==> config.mk <==
export PLATFORM = asap7
export DESIGN_NAME = uart_tx_ctrl_flat
export DESIGN_NICKNAME = d
export VERILOG_FILES = /design/src/rtl/uart_tx_pkg.sv /design/src/rtl/uart_tx_ctrl_if.sv /design/src/rtl/uart_serializer.sv /design/src/rtl/uart_tx_ctrl.sv /design/src/flat_wrapper.sv
export SDC_FILE = /design/constraint.sdc
export NUM_CORES = 1
export LEC_CHECK = 0
export ABC_CLOCK_PERIOD_IN_PS = 240
export BUFFER_PORTS_ARGS = -buffer_cell BUFx2_ASAP7_75t_R
export CORE_AREA = 1 1 7 5.7
export CORNER = TC
export DETAILED_ROUTE_END_ITERATION = 12
export DIE_AREA = 0 0 8 6.7
export GPL_TIMING_DRIVEN = 0
export PLACE_DENSITY = 0.71
export SLEW_MARGIN = 10
export SYNTH_ARGS = -nofsm -noshare
export SYNTH_HDL_FRONTEND = slang
export SYNTH_SLANG_ARGS = --single-unit
==> constraint.sdc <==
# times in ps, capacitances in fF
create_clock -name clk -period 240 [get_ports clk]
set_input_delay 12 -clock clk [delete_from_list [all_inputs] [get_ports clk]]
set_output_delay 12 -clock clk [all_outputs]
set_load 3 [all_outputs]
==> src/rtl/uart_tx_pkg.sv <==
// Shared types and constants for the UART transmit controller.
package uart_tx_pkg;

  localparam int DEF_DATA_WIDTH = 8;

  localparam logic START_BIT  = 1'b0;
  localparam logic STOP_BIT   = 1'b1;
  localparam logic IDLE_LEVEL = 1'b1;

  typedef enum logic [2:0] {
    IDLE,
    START,
    DATA,
    PARITY,
    STOP
  } tx_state_e;

endpackage

==> src/rtl/uart_tx_ctrl_if.sv <==
// Parallel-side handshake and serial line of the UART transmitter.
interface uart_tx_ctrl_if import uart_tx_pkg::*; #(
  parameter int DATA_WIDTH = DEF_DATA_WIDTH
);
  logic [DATA_WIDTH-1:0] P_DATA;
  logic                  Data_Valid;
  logic                  PAR_EN;
  logic                  par_bit;
  logic                  TX_OUT;
  logic                  busy;

  modport master (
    output P_DATA, Data_Valid, PAR_EN, par_bit,
    input  TX_OUT, busy
  );

  modport slave (
    input  P_DATA, Data_Valid, PAR_EN, par_bit,
    output TX_OUT, busy
  );
endinterface

==> src/rtl/uart_serializer.sv <==
// Shift register and bit counter; ser_data is the bit the line carries after this edge.
module uart_serializer import uart_tx_pkg::*; #(
  parameter int DATA_WIDTH = DEF_DATA_WIDTH
) (
  input  logic                  clk,
  input  logic                  rst_n,
  input  logic                  load,
  input  logic                  ser_en,
  input  logic [DATA_WIDTH-1:0] data,
  output logic                  ser_data,
  output logic                  ser_done
);
  localparam int CW = (DATA_WIDTH > 1) ? $clog2(DATA_WIDTH) : 1;
  localparam logic [CW-1:0] LAST_IDX = CW'(DATA_WIDTH - 1);

  logic [DATA_WIDTH-1:0] r_shift;
  logic [CW-1:0]         r_cnt;
  logic [DATA_WIDTH-1:0] w_shift_nxt;

  assign w_shift_nxt = r_shift >> 1;

  always_ff @(posedge clk) begin
    if (!rst_n) begin
      r_shift <= '0;
      r_cnt   <= '0;
    end else if (load) begin
      r_shift <= data;
      r_cnt   <= '0;
    end else if (ser_en) begin
      r_shift <= w_shift_nxt;
      r_cnt   <= (r_cnt == LAST_IDX) ? '0 : r_cnt + 1'b1;
    end
  end

  // While shifting, the next line bit is the one about to move into position 0.
  assign ser_data = ser_en ? w_shift_nxt[0] : r_shift[0];
  assign ser_done = (r_cnt == LAST_IDX);

endmodule

==> src/rtl/uart_tx_ctrl.sv <==
// UART transmit controller: frame FSM and registered line/busy outputs.
module uart_tx_ctrl import uart_tx_pkg::*; #(
  parameter int DATA_WIDTH = DEF_DATA_WIDTH
) (
  input  logic           clk,
  input  logic           rst_n,
  uart_tx_ctrl_if.slave  bus
);
  tx_state_e r_state;
  tx_state_e w_state_next;
  logic      r_tx;
  logic      r_busy;
  logic      r_par_en_q;
  logic      w_tx_next;
  logic      w_busy_next;
  logic      w_accept;
  logic      w_load;
  logic      w_ser_en;
  logic      w_ser_data;
  logic      w_ser_done;

  uart_serializer #(.DATA_WIDTH(DATA_WIDTH)) u_ser (
    .clk      (clk),
    .rst_n    (rst_n),
    .load     (w_load),
    .ser_en   (w_ser_en),
    .data     (bus.P_DATA),
    .ser_data (w_ser_data),
    .ser_done (w_ser_done)
  );

  // Same qualification parity_calc uses, so both capture the same byte.
  assign w_accept = bus.Data_Valid && !r_busy && (r_state == IDLE);

  always_ff @(posedge clk) begin
    if (!rst_n) begin
      r_state    <= IDLE;
      r_tx       <= IDLE_LEVEL;
      r_busy     <= 1'b0;
      r_par_en_q <= 1'b0;
    end else begin
      r_state <= w_state_next;
      r_tx    <= w_tx_next;
      r_busy  <= w_busy_next;
      if (w_accept) r_par_en_q <= bus.PAR_EN;
    end
  end

  always_comb begin
    w_state_next = r_state;
    w_tx_next    = r_tx;
    w_busy_next  = r_busy;
    w_load       = 1'b0;
    w_ser_en     = 1'b0;
    case (r_state)
      IDLE: begin
        w_tx_next   = IDLE_LEVEL;
        w_busy_next = 1'b0;
        if (w_accept) begin
          w_state_next = START;
          w_tx_next    = START_BIT;
          w_busy_next  = 1'b1;
          w_load       = 1'b1;
        end
      end
      START: begin
        w_state_next = DATA;
        w_tx_next    = w_ser_data;
      end
      DATA: begin
        w_ser_en = 1'b1;
        if (w_ser_done) begin
          if (r_par_en_q) begin
            w_state_next = PARITY;
            w_tx_next    = bus.par_bit;
          end else begin
            w_state_next = STOP;
            w_tx_next    = STOP_BIT;
          end
        end else begin
          w_tx_next = w_ser_data;
        end
      end
      PARITY: begin
        w_state_next = STOP;
        w_tx_next    = STOP_BIT;
      end
      STOP: begin
        w_state_next = IDLE;
        w_tx_next    = IDLE_LEVEL;
        w_busy_next  = 1'b0;
      end
      default: begin
        w_state_next = IDLE;
        w_tx_next    = IDLE_LEVEL;
        w_busy_next  = 1'b0;
      end
    endcase
  end

  assign bus.TX_OUT = r_tx;
  assign bus.busy   = r_busy;

endmodule

==> src/flat_wrapper.sv <==
// flat-port wrapper written by rule: the top's interface ports become plain ports
module uart_tx_ctrl_flat import uart_tx_pkg::*;
#(
  parameter int DATA_WIDTH = DEF_DATA_WIDTH
)
  (clk, rst_n, bus_P_DATA, bus_Data_Valid, bus_PAR_EN, bus_par_bit, bus_TX_OUT, bus_busy);
  uart_tx_ctrl_if #(.DATA_WIDTH(DATA_WIDTH)) bus_i ();
  input  logic clk;
  input  logic rst_n;
  input wire logic [$bits(bus_i.P_DATA)-1:0] bus_P_DATA;
  input wire logic [$bits(bus_i.Data_Valid)-1:0] bus_Data_Valid;
  input wire logic [$bits(bus_i.PAR_EN)-1:0] bus_PAR_EN;
  input wire logic [$bits(bus_i.par_bit)-1:0] bus_par_bit;
  output wire logic [$bits(bus_i.TX_OUT)-1:0] bus_TX_OUT;
  output wire logic [$bits(bus_i.busy)-1:0] bus_busy;
  assign bus_i.P_DATA = bus_P_DATA;
  assign bus_i.Data_Valid = bus_Data_Valid;
  assign bus_i.PAR_EN = bus_PAR_EN;
  assign bus_i.par_bit = bus_par_bit;
  assign bus_TX_OUT = bus_i.TX_OUT;
  assign bus_busy = bus_i.busy;
  uart_tx_ctrl #(.DATA_WIDTH(DATA_WIDTH)) u_core (.clk(clk), .rst_n(rst_n), .bus(bus_i));
endmodule
==> results of run 1 <==
[worst max-delay path, stage by stage, from the launching register on]
cell and delay (ps):
DFFHQNx1 77, NAND2x2 28, OR4x2 52, XOR2x2 35
AND2x2 19
[worst max-delay path by stage]
stage / slack, ps / end / depth (start not counted)
after floorplan: 27 / u_core.u_ser.r_cnt[2] / 4
after global placement: 18 / u_core.u_ser.r_cnt[2] / 4
after detailed placement: 17 / u_core.u_ser.r_cnt[2] / 4
after CTS: 18 / u_core.u_ser.r_cnt[2] / 4
after global routing: 13 / u_core.u_ser.r_cnt[2] / 4
final: 17 / u_core.u_ser.r_cnt[2] / 4
[per-stage QoR]
step / hold WS (ps) / util [%] / total power, mW / instances / area (um^2)
2_1_floorplan: 24.5 / - / 0.177 / 96 / 12.7
3_3_place_gp: 47.3 / 54.1 / 0.188 / 144 / 14.8
3_5_place_dp: 47.9 / 54.1 / 0.189 / 144 / 14.8
4_1_cts: 0.253 / 56.3 / 0.230 / 152 / 15.3
5_1_grt: 4.05 / 57.1 / 0.237 / 155 / 15.6
6_report: 5.15 / 57.1 / 0.230 / 155 / 15.6
[synthesized netlist by cell type]
library cell	count	share of area [%]
AND2x2	8	5.5
AND3x1	9	6.2
AND5x2	1	2.3
AO21x1	4	2.7
AO21x2	1	0.80
AO22x1	2	2.1
AO32x1	3	2.7
AOI211x1	3	4.1
BUFx2	1	0.57
BUFx3	1	0.69
BUFx6f	2	2.3
DFFHQNx1	17	39
INVx1	11	3.8
NAND2x1	10	6.9
NAND2x2	1	1.1
NOR2x1	2	1.4
NOR2x2	1	1.1
NOR3x1	1	1.3
OA211x2	1	0.92
OA21x2	6	4.8
OAI21x1	2	1.8
OR2x2	2	1.4
OR3x1	1	0.69
OR3x2	1	0.80
OR4x1	1	0.80
OR4x2	1	0.92
OR5x1	1	0.92
XNOR2x2	1	1.3
XOR2x2	1	1.3
[power breakdown]
| group | internal [mW] | switching (mW) |
|---|---|---|
| clock | 0.0170 | 0.0259 |
| sequential | 0.102 | 0.00943 |
| combinational | 0.0395 | 0.0361 |
[area by class of cell]
class / count / area share, %
Multi-Input combinational cell: 64 / 44.0
Sequential cell: 17 / 31.9
Buffer: 4 / 2.91
Tap cell: 34 / 6.37
Inverter: 11 / 3.09
Clock buffer: 4 / 1.87
Timing Repair Buffer: 21 / 9.84
[cells in the final DEF, fill, tap and decap left out, drive strengths merged, types with 2 or more instances in the layout]
master	Yosys	final
NAND2	11	11
BUF	4	29
NOR2	3	3
OAI21	2	2
OR2	2	2
INV	11	11
DFFHQN	17	17
OR4	2	2
AO21	5	5
AOI211	3	3
OA21	6	6
AO32	3	3
AND2	8	8
AO22	2	2
AND3	9	9
OR3	2	2
[flip-flops by register name, indices dropped and copies added (netlist names)]
| register | cells |
|---|---|
| u_core.bus.TX_OUT | 1 |
| u_core.r_state | 3 |
| u_core.bus.busy | 1 |
| u_core.r_par_en_q | 1 |
| u_core.u_ser.r_cnt | 3 |
| u_core.u_ser.r_shift | 8 |
[layer usage]
layer	share of wire [%]	vias up	track usage [%]
M1	-	378	-
M2	43	444	11.9
M3	46	36	10.1
M4	7.1	11	2.72
M5	3.3	0	1.63
M6	0	0	0
M7	0	-	0
[timing repair]
item / in CTS / in global routing
setup buffers: 0 / 0
hold buffers: 4 / 3
endpoints found under the hold margin: 5 / 3
resized for setup: 0 / 0
[cells by family after synthesis]
family | count (synthesis) | synth area share [%]
AOI/OAI and AO/OA | 22 | 20.0
xor gates and xnor gates | 2 | 2.52
buffers and inverters | 15 | 7.32
DFF | 17 | 38.9
and+or+nand+nor | 40 | 31.2
==> impl_metrics.tcl, run 1 <==
set metrics [dict create \
    gp_congestion 0.460 \
    required_ps 274 \
    dr.pass1.iters 3 \
    crit_start "u_core.r_state[2]" \
    synth_seq_cells 17 \
    drive_above_1_share_pct 44.6 \
    num_antenna_cells 0 \
    syn_nets 109 \
    drt_iter0_drc 18 \
    place_hpwl_um 161 \
    cts_buffers 3 \
    detail-route-antenna-nets 0 \
    hold_end "u_core.u_ser.r_shift[7]" \
    grt_pass1_wl_um 359 \
    period_needed_ps 223 \
    clock.fmax_ghz 4.48 \
    htreeDepth 1 \
    synth-seq-area-share_pct 38.9 \
    clkTransAtPathRegs_ps 29 \
    drc 0 \
    multi_input_area_um2 6.85 \
    cts_root_buf "BUFx2" \
    fin_crit_sh_pct 93.0 \
    cp-start-kind "flop" \
    layout.nets 135 \
    num_vias 869 \
    hp-start "bus_P_DATA[7]" \
    grt_max_degree 11 \
    critPathCaptureType "flop" \
    maxSlewViolCount 0 \
    via_per_inst 5.61 \
    vdd_drop_max_v 0.00354 \
    start_util_pct 46.7 \
    buffer_ports.inserted 14 \
    fillCellCount 138 \
    pre_cts_ws_ps 16.6 \
    cts_tree "built" \
    cp_max_fo 7 \
    skew_ps 3.59 \
    setup_violations 0 \
    worstMarginPinSlew_ps 65.0 \
    powerDensity_nw_per_um2 14800 \
    die_area_um2 53.6 \
    num_rows 17 \
    fp.dieH_um 6.70 \
    reg2reg_from "u_core.r_state[2]" \
    slew_headroom_pct 79.7 \
    synthCells 96 \
    clock-sinks 17 \
    yosys_warnings 1 \
    regArea_um2 4.96 \
    clk_latency_ps 45 \
    fin_ws_ps 16.9 \
    critical_path_class "reg -> reg" \
    clockBufferDepth 2 \
    route.m4.wl_um 15 \
    hold_path.class "in -> reg" \
    m2Wirelength_um 90 \
    maxCapViolations 0 \
    gr-usage-all-layers_pct 5.37 \
    synthToLayoutAreaGrowth_pct 22.1 \
    wl_um 210 \
    core_area_um2 27.3 \
    hold_depth 3 \
    r2r_cells 4 \
    overflow 0 \
    grt_pass1_vias 878 \
    syn_area_per_cell_um2 0.133 \
    outcome "completed" \
    routedWlPerCell_um 1.35 \
    critPathArrivalTime_ps 257 \
    regToRegSetupSlack_ps 17 \
    io_pins 15 \
    synth.cell_area_um2 12.7 \
    p_leak_nw 13.0 \
    setup-tns-final_ps 0 \
    m3_length_um 97 \
    die_x_um 8 \
    synth.distinct_cells 29 \
    worst_r2r_endpoint "u_core.u_ser.r_cnt[2]" \
    rsz0062_at_grt "false" \
    hold_viol_final 0 \
]
Power figures use the tool's default switching activity.
==> inputs of run 2 (changes only) <==
--- a/config.mk
+++ b/config.mk
@@ -7,10 +7,10 @@
 export LEC_CHECK = 0
 export ABC_CLOCK_PERIOD_IN_PS = 240
 export BUFFER_PORTS_ARGS = -buffer_cell BUFx2_ASAP7_75t_R
-export CORE_AREA = 1 1 7 5.7
+export CORE_AREA = 1 1 6.2 6.4
 export CORNER = TC
 export DETAILED_ROUTE_END_ITERATION = 12
-export DIE_AREA = 0 0 8 6.7
+export DIE_AREA = 0 0 7.2 7.4
 export GPL_TIMING_DRIVEN = 0
 export PLACE_DENSITY = 0.71
 export SLEW_MARGIN = 10
==> impl_metrics.tcl, run 2 (synthesis results as in run 1) <==
set metrics [dict create \
    skew_ps 3.62 \
    critPathCapture "u_core.u_ser.r_cnt[2]" \
    slew_headroom_pct 79.7 \
    reg2reg_from "u_core.r_state[2]" \
    dp_cells 148 \
    buffer_ports.inserted 14 \
    rsz0062_at_grt "false" \
    critPathArrivalTime_ps 256 \
    regToRegSetupSlack_ps 17 \
    vdd_drop_max_v 0.00612 \
    wl_um 203 \
    detail-route-antenna-nets 0 \
    gr-usage-all-layers_pct 5.31 \
    layout_common_cells "BUFx2 (24), DFFHQNx1 (17), INVx1 (11)" \
    clockBufferDepth 2 \
    critical_path_class "reg -> reg" \
    htreeDepth 1 \
    clkTransAtPathRegs_ps 30 \
    hold_viol_final 0 \
    num_vias 866 \
    dpl_cell_area_um2 14.9 \
    largest_reg_flops 8 \
    setup_violations 0 \
    final_common_cell "BUFx2" \
    fillCellCount 151 \
    worst_r2r_endpoint "u_core.u_ser.r_cnt[2]" \
    routedWlPerCell_um 1.29 \
    maxSlewViolCount 0 \
    clk_latency_ps 44 \
    r2r_cells 4 \
    final_cell_area_um2 15.5 \
    die_area_um2 53.3 \
    top_register "u_core.u_ser.r_shift" \
    cp_max_fo 7 \
    num_antenna_cells 0 \
    fp.dieH_um 7.40 \
    hold_path.class "in -> reg" \
    clock.fmax_ghz 4.47 \
    synthToLayoutAreaGrowth_pct 21.9 \
    final_cells 157 \
    drt_iter0_drc 16 \
    io_pins 15 \
    required_ps 273 \
    reg_top3 "u_core.u_ser.r_shift (8), u_core.r_state (3), u_core.u_ser.r_cnt (3)" \
    gp_congestion 0.468 \
    cp-start-kind "flop" \
    num_rows 19 \
    layout.nets 133 \
    cts_setup_buffers 0 \
    drc 0 \
    start_util_pct 48.4 \
    die_x_um 7.20 \
    place_hpwl_um 153 \
    setup-tns-final_ps 0 \
    powerDensity_nw_per_um2 14700 \
    worstMarginPinSlew_ps 65.1 \
    drive_above_1_share_pct 43.7 \
    maxCapViolations 0 \
    cts_buffers 3 \
    core_area_um2 26.3 \
    via_per_inst 5.52 \
    period_needed_ps 223 \
    crit_start "u_core.r_state[2]" \
    grt_pass1_vias 883 \
    outcome "completed" \
    cts_root_buf "BUFx2" \
    grt_pass1_wl_um 355 \
    critPathCaptureType "flop" \
    fin_crit_sh_pct 93.1 \
    overflow 0 \
    grt_max_degree 11 \
    dr.pass1.iters 2 \
    clock-sinks 17 \
    cts_tree "built" \
    p_leak_nw 12.8 \
]
[run 2: cell count changes in the layout (fill, tap and decap cells not counted), sizes merged]
| cell | delta |
|---|---|
| BUF | -2 |
[run 2: worst min-delay path by stage]
stage	from	to	slack [ps]	cells after the start
detailed placement	bus_PAR_EN	u_core.r_par_en_q	48	2
global placement	bus_P_DATA[0]	u_core.u_ser.r_shift[0]	48	3
floorplan	rst_n	u_core.bus.busy	24	2
CTS	bus_P_DATA[3]	u_core.u_ser.r_shift[3]	0.6	3
finish	bus_P_DATA[4]	u_core.u_ser.r_shift[4]	2	3
global route	bus_P_DATA[4]	u_core.u_ser.r_shift[4]	0.8	3
[run 2: repair_timing]
action | in CTS | in global routing
endpoints found under the hold margin | 5 | 1
endpoints found under the setup margin | 0 | 0
hold buffers | 4 | 1
resized for setup | 0 | 0
[run 2: critical path, stage by stage, from the launching register on]
cell	delay (ps)
DFFHQNx1	77
NAND2x2	28
OR4x2	52
XOR2x2	35
AND2x2	19
[run 2: cell type report]
class	count	area (um^2)	share of cell area (%)
Timing Repair Buffer	19	1.39	8.92
Clock buffer	4	0.292	1.88
Tap cell	38	1.11	7.14
Sequential cell	17	4.96	31.9
Multi-Input combinational cell	64	6.85	44.1
Buffer	4	0.452	2.91
Inverter	11	0.481	3.10
[run 2: stage by stage]
stage,worst slack [ps],power [mW],utilization (%),hold slack (ps)
floorplan,27.0,0.177,-,24.5
global placement,18.7,0.188,56.5,47.9
detailed placement,17.2,0.189,56.5,48.2
CTS,15.5,0.230,58.7,0.609
global route,9.30,0.236,59.0,0.780
finish,16.5,0.229,59.0,1.52
[run 2: routing by layer]
metal  vias to the layer above  wire, um  GRT usage, %
M1                         374         -             -
M2                         440        79          10.7
M3                          40        94          10.7
M4                          12        18          2.00
M5                           0        10          2.68
M6                           0         0             0
M7                           -         0             0
[run 2: power breakdown]
part / total, mW / switching, mW / internal (mW)
Sequential: 0.112 / 0.00950 / 0.102
Clock: 0.0427 / 0.0257 / 0.0170
Combinational: 0.0741 / 0.0350 / 0.0391
